<file path="config.mk">
export PLATFORM = ihp-sg13g2
export DESIGN_NAME = mem_stage
export DESIGN_NICKNAME = d
export VERILOG_FILES = /design/src/rtl/mem_stage.sv
export SDC_FILE = /design/constraint.sdc
export NUM_CORES = 1
export LEC_CHECK = 0
export BUFFER_PORTS_ARGS = -buffer_cell sg13g2_buf_2
export CORE_MARGIN = 20
export CORE_UTILIZATION = 50
export DETAILED_ROUTE_END_ITERATION = 10
export PLACE_DENSITY = 0.84
export SLEW_MARGIN = 25
export SYNTH_ARGS = -nofsm -noshare
export SYNTH_HDL_FRONTEND = slang
export SYNTH_SLANG_ARGS = --single-unit
</file>
<file path="constraint.sdc">
create_clock -name clk -period 1.9 [get_ports clk]
set_input_delay 0.38 -clock clk [delete_from_list [all_inputs] [get_ports clk]]
set_output_delay 0.38 -clock clk [all_outputs]
set_load 0.02 [all_outputs]
</file>
<file path="src/rtl/mem_stage.sv">
// mem_stage: LC-3b MEM pipeline stage; runs direct/indirect data-memory accesses
// over a request/response handshake and stalls upstream while one is outstanding.
package mem_stage_pkg;
  typedef struct packed {
    logic       load_regfile;
    logic [2:0] dest;
    logic       mem_read;
    logic       mem_write;
    logic       mem_byte;
    logic       mem_indirect;
  } ctrl_t;
  typedef struct packed {
    logic [15:0] intr;
    logic [15:0] pc_out;
    logic [15:0] alu_out;
    logic [15:0] srcb_out;
    ctrl_t       control_signals;
  } EX_MEM;
  typedef struct packed {
    logic [15:0] intr;
    logic [15:0] pc_out;
    logic [15:0] alu_out;
    logic [15:0] mem_rdata;
    ctrl_t       control_signals;
  } MEM_WB;
endpackage

module mem_stage
  import mem_stage_pkg::*;
#(
  parameter int ADDR_W = 16,
  parameter int DATA_W = 16
) (
  input  logic              clk,
  input  logic              rst_n,
  input  EX_MEM             ex_mem_out,
  output logic              dmem_read,
  output logic              dmem_write,
  output logic [ADDR_W-1:0] dmem_address,
  output logic [DATA_W-1:0] dmem_wdata,
  output logic [1:0]        dmem_byte_enable,
  input  logic [DATA_W-1:0] dmem_rdata,
  input  logic              dmem_resp,
  output logic              pipe_load,
  output MEM_WB             mem_wb_out
);
  typedef enum logic [1:0] {IDLE, PTR, DATA, DONE} state_t;
  state_t      r_state;
  logic [15:0] r_ptr;
  logic [15:0] r_rdata;
  logic        r_write;
  ctrl_t       w_ctrl;
  logic        w_mem_op;
  logic [15:0] w_addr;
  logic [15:0] w_byte_rd;
  logic [15:0] w_rdata;
  MEM_WB       w_wb;

  assign w_ctrl    = ex_mem_out.control_signals;
  assign w_mem_op  = w_ctrl.mem_read | w_ctrl.mem_write;
  assign w_addr    = w_ctrl.mem_indirect ? r_ptr : ex_mem_out.alu_out;
  assign w_byte_rd = w_addr[0] ? {8'h00, r_rdata[15:8]} : {8'h00, r_rdata[7:0]};
  assign w_rdata   = r_write ? 16'h0000 : w_ctrl.mem_byte ? w_byte_rd : r_rdata;

  // Direction is latched on leaving IDLE so the request strobes depend on state only.
  assign dmem_read        = (r_state == PTR) | ((r_state == DATA) & ~r_write);
  assign dmem_write       = (r_state == DATA) & r_write;
  assign dmem_address     = (r_state == PTR) ? {ex_mem_out.alu_out[15:1], 1'b0} :
                            w_ctrl.mem_byte ? w_addr : {w_addr[15:1], 1'b0};
  assign dmem_wdata       = w_ctrl.mem_byte ? {2{ex_mem_out.srcb_out[7:0]}} : ex_mem_out.srcb_out;
  assign dmem_byte_enable = ~w_ctrl.mem_byte ? 2'b11 : w_addr[0] ? 2'b10 : 2'b01;
  assign pipe_load        = ((r_state == IDLE) & ~w_mem_op) | (r_state == DONE);

  always_comb begin
    w_wb = '0;
    if (pipe_load) begin
      w_wb.intr            = ex_mem_out.intr;
      w_wb.pc_out          = ex_mem_out.pc_out;
      w_wb.alu_out         = ex_mem_out.alu_out;
      w_wb.mem_rdata       = (r_state == DONE) ? w_rdata : 16'h0000;
      w_wb.control_signals = w_ctrl;
    end
  end

  always_ff @(posedge clk or negedge rst_n) begin
    if (!rst_n) begin
      r_state    <= IDLE;
      r_ptr      <= '0;
      r_rdata    <= '0;
      r_write    <= 1'b0;
      mem_wb_out <= '0;
    end else begin
      mem_wb_out <= w_wb;
      case (r_state)
        IDLE: if (w_mem_op) begin
          r_state <= w_ctrl.mem_indirect ? PTR : DATA;
          r_write <= w_ctrl.mem_write;
        end
        PTR: if (dmem_resp) begin
          r_ptr   <= dmem_rdata;
          r_state <= DATA;
        end
        DATA: if (dmem_resp) begin
          r_rdata <= dmem_rdata;
          r_state <= DONE;
        end
        DONE: r_state <= IDLE;
      endcase
    end
  end
endmodule

</file>
==> results.tsv, run 1 <==
metric	value	unit
drive_above_1_share	0.425	
numPortBuffers	199	
yosys_warnings	1	
power	7.30	mW
tightest_slew	0.336	ns
crit_path_start_kind	flip-flop	
grt_usage	0.0852	
die_h	165	um
drt-initial-drc-count	155	
crit_type	reg -> out	
ant_nets	0	
synthCells	313	
synth_cell_type_count	25	
crit_buf_inv	2	
grt_pass1_vias	3118	
routed_wl	17500	um
diodes	0	
required	1.52	ns
syn_area_per_cell	25.0	sq um
fmax	588	MHz
vias	2949	
cts_buffer_depth	2	
worstPathCellList	nand2b_1 > nand2_2 > buf_1 > mux2_1 > buf_2	
design.core.area	0.0151	sq mm
slew_headroom	0.866	
worst_path_max_delay_cell	buf_1	
synth-seq-area-share	0.670	
fin_nets	639	
leakagePower	398	nW
viasPerCell	5.35	
drv_slew	0	
critPathMaxFanout	8	
hold_viol_final	0	
vdd_drop_max	7.98	mV
rsz0062_at_grt	no	
die_x	165	um
setup_viol	0	
cpPeakStageDelay	0.25	ns
wire_per_inst	31.7	um
clock_sinks	107	
grt_max_degree	17	
clkLatencyLatePin	0.34	ns
cts-htree-levels	4	
row_count	32	
ys_ff_latch	107	
syn_nets	404	
initial_core_util	0.519	
cts_tree	done	
clk_pin_slew	0.04	ns
fin_crit	1.70	ns
drv_cap	0	
powerDensity	733	mW/mm^2
cp.arrival	1.32	ns
tns	0	ns
fin_skew	0.00313	ns
ios	200	
worst_setup_path_end_kind	output pin	
antenna_found_initial	0	
violations	max-fanout violations	
die_area	0.0273	sq mm
grt_overflow_total	0	
hpwl	14600	um
drv_fanout	1	
cts_resized	0	
cts_buffers	17	
nFillCells	694	
holdCritPathClass	in -> reg	
status	complete, but fails checks	
hold_buffers	0	
grt_pass1_wl	24600	um
cts-root-buf	buf_4	
synth_area	0.00783	sq mm
place.gp.congestion	0.505	
cp_top_family	buffers and inverters	
drcViolationCount	0	
drt-pass1-iter-count	4	
finalCritPeriodShare	0.895	
area_growth	27.2	%
post-cts-setup-buffers	0	
nWellTaps	0	
[layout by cell type, fill, tap and decap left out]
cell type  synthesis  final
and2_1            11     11
nor2_2             1      1
nor2_1             5      5
nand2_1            3      3
nand2b_1           2      2
a21oi_2            1      1
nor2b_1           48     48
mux2_1            51     51
nor2b_2            7      7
buf_1              8     40
a221oi_1           1      1
buf_2              4    201
nand3_1            8      8
nand2_2            2      2
o21ai_1            2      2
buf_8             10     16
or2_1              1      1
nand3b_1           2      2
a21oi_1           10     10
inv_1             12     17
a21o_1             9      9
mux2_2             5      5
buf_4              2      1
dfrbpq_1         107    107
[cells in the mapped netlist (all sizes together)]
master | instances | area share
a21o | 9 | 0.015
a21oi | 11 | 0.013
a221oi | 1 | 0.0019
and2 | 11 | 0.013
buf | 25 | 0.052
dfrbpq | 107 | 0.67
inv | 12 | 0.0083
mux2 | 56 | 0.13
nand2 | 5 | 0.0056
nand2b | 2 | 0.0023
nand3 | 8 | 0.0093
nand3b | 2 | 0.0032
nor2 | 6 | 0.0060
nor2b | 55 | 0.067
o21ai | 2 | 0.0023
or2 | 1 | 0.0012
[report_power, final]
group	internal, mW	switching, mW
logic	0.857	0.996
clock network	0.643	0.515
registers	4.08	0.208
total	5.58	1.72
[layer usage]
layer	routed length, um	share of wire	up-vias	global-route usage
Metal2	10300	0.59	1315	0.240
Metal1	-	-	1587	-
Metal4	287	0.016	0	0
Metal3	6860	0.39	47	0.115
Metal5	0	0	-	0
[registers in the layout, indices dropped and copies added, names as in the netlist]
name,count
mem_wb_out,72
r_ptr,16
r_write,1
r_state,2
r_rdata,16
[layout make-up]
class                   count  area (sq um)  share of cell area
repair buffers            241          2110               0.212
clock inverters             5          27.2             0.00273
inverters                  12          65.3             0.00656
multi-input cells         169          2120               0.213
clock buffers              17           392              0.0394
flip-flops and latches    107          5240               0.526
[worst paths after layout]
check                                    from               end  slack, ns  cells after the start
worst max-delay path               r_state[1]  dmem_address[13]       0.20                      5
worst min-delay path            ex_mem_out[7]     mem_wb_out[7]       0.19                      2
worst max register to register     r_state[1]    mem_wb_out[51]       0.62                      6
worst min register to register    r_rdata[13]    mem_wb_out[21]       0.29                      1
max in group asynchronous               rst_n          r_ptr[4]       1.09                      3
min in group asynchronous               rst_n    mem_wb_out[33]       0.29                      1
[kinds of logic (layout without fill, tap and decap cells)]
group	after synthesis	after routing	synth area share
DFF	107	107	0.670
and+or+nand+nor	90	90	0.107
muxes	56	56	0.131
buffers and inverters	37	275	0.0600
AOI/OAI and AO/OA	23	23	0.0322
[worst register-to-register path, stage by stage, from the launching register on]
cell and delay [ns]:
dfrbpq_1 0.18, buf_1 0.16, nor2_1 0.13, a21oi_2 0.19, buf_1 0.20, buf_1 0.22
nor2b_1 0.08
[through the flow]
step                      instance area (sq um)  hold slack, ns  instances   util  setup WS, ns
after detailed placement                   9540           0.290        529  0.632         0.347
after floorplan                            7830           0.265        313      -         0.506
after global placement                     9540           0.284        529  0.632         0.403
final                                      9960           0.190        551  0.660         0.199
after CTS                                  9960           0.175        551  0.660         0.168
after global routing                       9960           0.158        551  0.660        0.0852
No activity file was read; power rests on OpenSTA's default activity.
==> run 2: changes to the inputs <==
CORE_UTILIZATION = 44   (was 50)
PLACE_DENSITY = 0.78   (was 0.84)
RECOVER_POWER = 100   (was default)
clock period = 1.4 ns   (was 1.9 ns; I/O delays follow)
==> run 2 against run 1 <==
  * The flow still finishes with violations (max-fanout violations)
  * First-iteration DRC count down 14%
  * Die area up 10%
  * Final area about the same
==> results.tsv, run 2 (synthesis gave the netlist of run 1 again) <==
metric	value	unit	change
status	complete, but fails checks		
violations	max-fanout violations		
crit_type	reg -> out		
setup_viol	0		unchanged
area_growth	27.2	%	about the same
cts-root-buf	buf_4		
power_frac_comb	0.260		+0.006
crit_start	r_state[1]		
nWellTaps	0		unchanged
cts_buffer_depth	2		unchanged
drv_slew	0		unchanged
fin_nets	640		+0.16%
row_count	34		+6.3%
powerDensity	1010	mW/mm^2	+37%
min_delay_worst_endpoint	mem_wb_out[4]		
drv_fanout	1		unchanged
internal_power	7.62	mW	+37%
mostFrequentLayoutCell	buf_1		
die_h	173	um	+5.0%
die_area	0.0301	sq mm	+10%
place.gp.congestion	0.618		+23%
fin_crit	1.35	ns	
grt_pass1_vias	3091		-0.87%
finalCritPeriodShare	0.966		
viasPerCell	5.28		-1.3%
ant_nets	0		unchanged
clk_pin_slew	0.04	ns	about the same
worst_setup_path_end_kind	output pin		
initial_core_util	0.458		-0.0605
hold_buffers	0		unchanged
pwr-share-clk	0.158		about the same
wire_per_inst	32.6	um	+2.8%
vdd_drop_max	8.18	mV	+2.5%
cts-htree-levels	4		unchanged
registers.top_by_ff_count	mem_wb_out		
slew_headroom	0.885		+0.0189
finalNonFillerCells	552		+0.18%
vias	2916		-1.1%
share_seq_of_total_power	0.583		-0.004
cts_buffers	17		unchanged
grt_usage	0.0799		-0.00530
rsz0062_at_grt	yes		
critPathMaxFanout	6		-2
power	10.0	mW	+37%
min_from	ex_mem_out[4]		
design.core.area	0.0171	sq mm	+13%
place_inst	527		-0.38%
reg2reg_slack	0.10	ns	-0.52 ns
switching_share	0.239		+0.00308
ios	200		unchanged
timing.rr.start	r_state[1]		
fmax	739	MHz	
required	1.12	ns	-0.40 ns
antenna_found_initial	0		unchanged
reg_top3	mem_wb_out x72, r_ptr x16, r_rdata x16		
tightest_slew	0.288	ns	-0.0473 ns
cts_tree	done		
crit_path_start_kind	flip-flop		
holdCritPathClass	in -> reg		
cp.arrival	1.07	ns	-0.25 ns
fin_util	0.583		-0.0768
final_cell_mix	128 x buf_1, 105 x dfrbpq_1, 103 x buf_2		
leakagePower	509	nW	+28%
power.switching	2.39	mW	+39%
clock_sinks	107		unchanged
hold_viol_final	0		unchanged
largest_reg_flops	72		unchanged
drv_cap	0		unchanged
die_x	173	um	+5.0%
grt_pass1_wl	25900	um	+5.5%
rr_worst_depth	7		+1
grt_max_degree	17		unchanged
diodes	0		unchanged
fin_skew	0.00571	ns	+0.00258 ns
numPortBuffers	199		unchanged
drt-pass1-iter-count	4		unchanged
drive_above_1_share	0.268		-0.157
drt-initial-drc-count	133		-14%
drcViolationCount	0		unchanged
holdPathStages	2		unchanged
clkLatencyLatePin	0.33	ns	about the same
grt_overflow_total	0		unchanged
hpwl	15000	um	+2.8%
routed_wl	18000	um	+3.0%
rr_endpoint	mem_wb_out[32]		
[run 2: power by group through the flow]
stage	registers (mW)	logic [mW]	clock network (mW)
after floorplan	6.10	1.48	0
after global placement	5.87	2.52	0
after detailed placement	5.90	2.58	0
after CTS	5.86	2.62	1.62
after global routing	5.91	2.80	1.72
final	5.83	2.60	1.58
[run 2: layout make-up]
class	instances	area, sq um
Clock buffer	17	392
Clock inverter	5	27.2
Fill cell	919	7130
Inverter	12	65.3
Multi-Input combinational cell	169	2120
Sequential cell	107	5250
Timing Repair Buffer	242	2110
[run 2: what timing repair did]
| item | in CTS | in global routing |
|---|---|---|
| gates resized for setup | 5 | 14 |
| endpoints found under the setup margin | 15 | 16 |
| setup buffers | 1 | 2 |
| pin swaps | 1 | 1 |
[run 2: stage by stage]
step / setup slack, ns / hold WS (ns) / TNS, ns / area (sq um)
floorplan: 0.206 / 0.265 / 0 / 7830
global placement: 0.162 / 0.285 / 0 / 9540
finish: 0.0469 / 0.0948 / 0 / 9960
global route: -0.0288 / 0.0542 / -0.183 / 9960
CTS: -0.0357 / 0.0744 / -0.382 / 9990
detailed placement: 0.134 / 0.286 / 0 / 9550
[run 2: worst max-delay path, cell delays in order (launching register included)]
cell      delay (ns)
dfrbpq_2        0.19
nand2b_2        0.11
nand2_2         0.07
buf_8           0.10
mux2_1          0.17
buf_2           0.11
[run 2: layer usage]
layer   up-vias  GRT usage  wire (um)
Metal1     1587          -          -
Metal2     1302      0.209      10400
Metal3       25      0.121       7440
Metal4        2          0        151
Metal5        -          0          7
[run 2: how the worst max path moves through the flow]
| stage | to | slack, ns | cells past startpoint |
|---|---|---|---|
| floorplan | dmem_address[0] | 0.21 | 5 |
| global placement | dmem_address[15] | 0.16 | 5 |
| detailed placement | dmem_address[14] | 0.13 | 5 |
| CTS | dmem_address[8] | -0.04 | 5 |
| global route | dmem_address[6] | -0.03 | 5 |
| finish | dmem_address[8] | 0.05 | 5 |
==> run 3: changes to the inputs <==
clock period = 1.2 ns   (was 1.4 ns; I/O delays follow)
==> run 3 against run 2 <==
  * Routed wire length increased by 0.53%
  * Clock skew increased by 0.0036 ns
  * Clock power increased by 16%
  * Global-route usage increased by 0.052 points
  * The run ends with max-fanout violations, negative setup slack unresolved
  * Critical path depth unchanged
  * Clock-buffer cell count unchanged
  * Setup slack got worse by 0.19 ns
  * Register-to-register slack about the same
  * Highest routed layer is now Metal4
  * Non-clock buffer count increased by 19
  * Sequential share of layout area decreased by 1.7 points
==> results.tsv, run 3 (synthesis gave the netlist of run 1 again) <==
metric	value	unit	change
pwr-share-clk	0.154		-0.004
crit_type	reg -> out		
pre_cts_slack	0.0358	ns	-0.0981 ns
drt-initial-drc-count	169		+27%
ios	200		unchanged
grt_usage	0.0805		+0.000519
die_x	173	um	unchanged
clkLatencyLatePin	0.34	ns	about the same
setup_slack	-0.139	ns	-0.186 ns
holdCritPathClass	in -> reg		
vias	3074		+5.4%
path_common_cell	buf_8		
fin_area	0.0103	sq mm	+3.3%
drive_above_1_share	0.431		+0.163
wire_per_inst	31.7	um	-2.8%
row_count	34		unchanged
violations	max-fanout violations, negative setup slack		
slew_headroom	0.913		+0.0275
design.core.area	0.0171	sq mm	unchanged
power_frac_comb	0.275		+0.015
leakagePower	509	nW	about the same
fmax	747	MHz	
cts-htree-levels	4		unchanged
critPathMaxFanout	8		+2
fin_skew	0.00933	ns	+0.00362 ns
tightest_slew	0.219	ns	-0.0689 ns
holdWs	0.0453	ns	-0.0495 ns
die_h	173	um	unchanged
mostFrequentLayoutCell	buf_2		
initial_core_util	0.458		unchanged
cpPeakStageDelay	0.19	ns	about the same
nWellTaps	0		unchanged
status	complete, but fails checks		
clock_sinks	107		unchanged
fin_nets	659		+3.0%
rsz0062_at_grt	yes		
share_seq_of_total_power	0.570		-0.013
reg_top3	mem_wb_out x72, r_ptr x16, r_rdata x16		
drt-pass1-iter-count	4		unchanged
final_cell_mix	194 x buf_2, 105 x dfrbpq_1, 52 x buf_1		
viasPerCell	5.38		+1.9%
cts-root-buf	buf_4		
grt_max_degree	17		unchanged
numPortBuffers	199		unchanged
cts_buffer_depth	2		unchanged
vdd_drop_max	35.3	mV	+330%
place.gp.congestion	0.610		-1.4%
drv_cap	0		unchanged
crit_path_start_kind	flip-flop		
fin_crit	1.34	ns	
routed_wl	18100	um	+0.53%
worst_setup_path_end_kind	output pin		
powerDensity	1160	mW/mm^2	+15%
internal_power	9.11	mW	+20%
ant_nets	0		unchanged
hpwl	14900	um	-0.70%
antenna_found_initial	0		unchanged
clk_pin_slew	0.04	ns	about the same
switching_share	0.237		-0.00207
worstPathCellList	nand2b_1 > nand2_2 > buf_8 > mux2_1 > buf_8		
power.switching	2.82	mW	+18%
tns	-1.90	ns	-1.90 ns
registers.top_by_ff_count	mem_wb_out		
nFillCells	838		-8.8%
finalCritPeriodShare	1.12		
setup_viol	17		+17
diodes	0		unchanged
largest_reg_flops	72		unchanged
grt_pass1_vias	3196		+3.4%
power	11.9	mW	+19%
worst_path_max_delay_cell	dfrbpq_2		
drv_fanout	1		unchanged
cts_buffers	17		unchanged
grt_overflow_total	0		unchanged
required	0.96	ns	-0.16 ns
cp.arrival	1.10	ns	+0.03 ns
cts_tree	done		
drcViolationCount	0		unchanged
hold_viol_final	0		unchanged
drv_slew	0		unchanged
place_area	0.00969	sq mm	+1.5%
die_area	0.0301	sq mm	unchanged
area_growth	31.4	%	
grt_pass1_wl	26200	um	+1.2%
==> run 3: through the flow <==
step / std cells / util
6_report: 571 / 0.602
5_1_grt: 571 / 0.602
4_1_cts: 568 / 0.602
3_5_place_dp: 536 / 0.567
3_3_place_gp: 534 / 0.566
2_1_floorplan: 313 / -
==> run 3: cell type report <==
cell class | count | area (sq um) | area share
clock inverter | 5 | 27.2 | 0.00265
sequential | 107 | 5250 | 0.510
inverter | 12 | 65.3 | 0.00635
clock buffer | 17 | 392 | 0.0381
multi-input combinational | 169 | 2130 | 0.207
timing repair buffer | 261 | 2430 | 0.236
==> run 3: per-layer routing <==
metal   GRT usage  share of wire  routed length [um]
Metal2      0.213           0.56               10200
Metal3      0.118           0.41                7500
Metal4    0.00269          0.021                 378
Metal5          0              0                   0
==> run 3: final timing paths <==
check                               start                to  slack (ns)  cells after the start
min reg2reg                   r_rdata[15]    mem_wb_out[23]        0.29                      1
max                            r_state[1]  dmem_address[14]       -0.14                      5
max in group asynchronous           rst_n    mem_wb_out[64]        0.04                      5
min                        ex_mem_out[70]    mem_wb_out[70]        0.05                      2
max reg2reg                    r_state[1]    mem_wb_out[45]        0.11                      8
min in group asynchronous           rst_n    mem_wb_out[25]        0.31                      2
==> run 3: repair_timing <==
action,4_1_cts,5_1_grt
setup buffers,11,5
gates resized for setup,18,8
hold endpoints to repair,0,1
endpoints found under the setup margin,20,21
hold buffers,0,1
pin swaps,3,2
==> run 3: power by group through the flow <==
stage / Combinational (mW) / Sequential, mW / Clock, mW
6_report: 3.29 / 6.81 / 1.84
5_1_grt: 3.53 / 6.89 / 2.00
4_1_cts: 3.24 / 6.82 / 1.87
3_5_place_dp: 3.01 / 6.88 / 0
3_3_place_gp: 2.95 / 6.85 / 0
2_1_floorplan: 1.73 / 7.11 / 0
==> run 3: critical path: cells and delay by family, from the launching register on <==
kind                   cells  cell delay [ns]
muxes                      1             0.18
and+or+nand+nor            2             0.18
buffers and inverters      2             0.20
DFF                        1             0.19
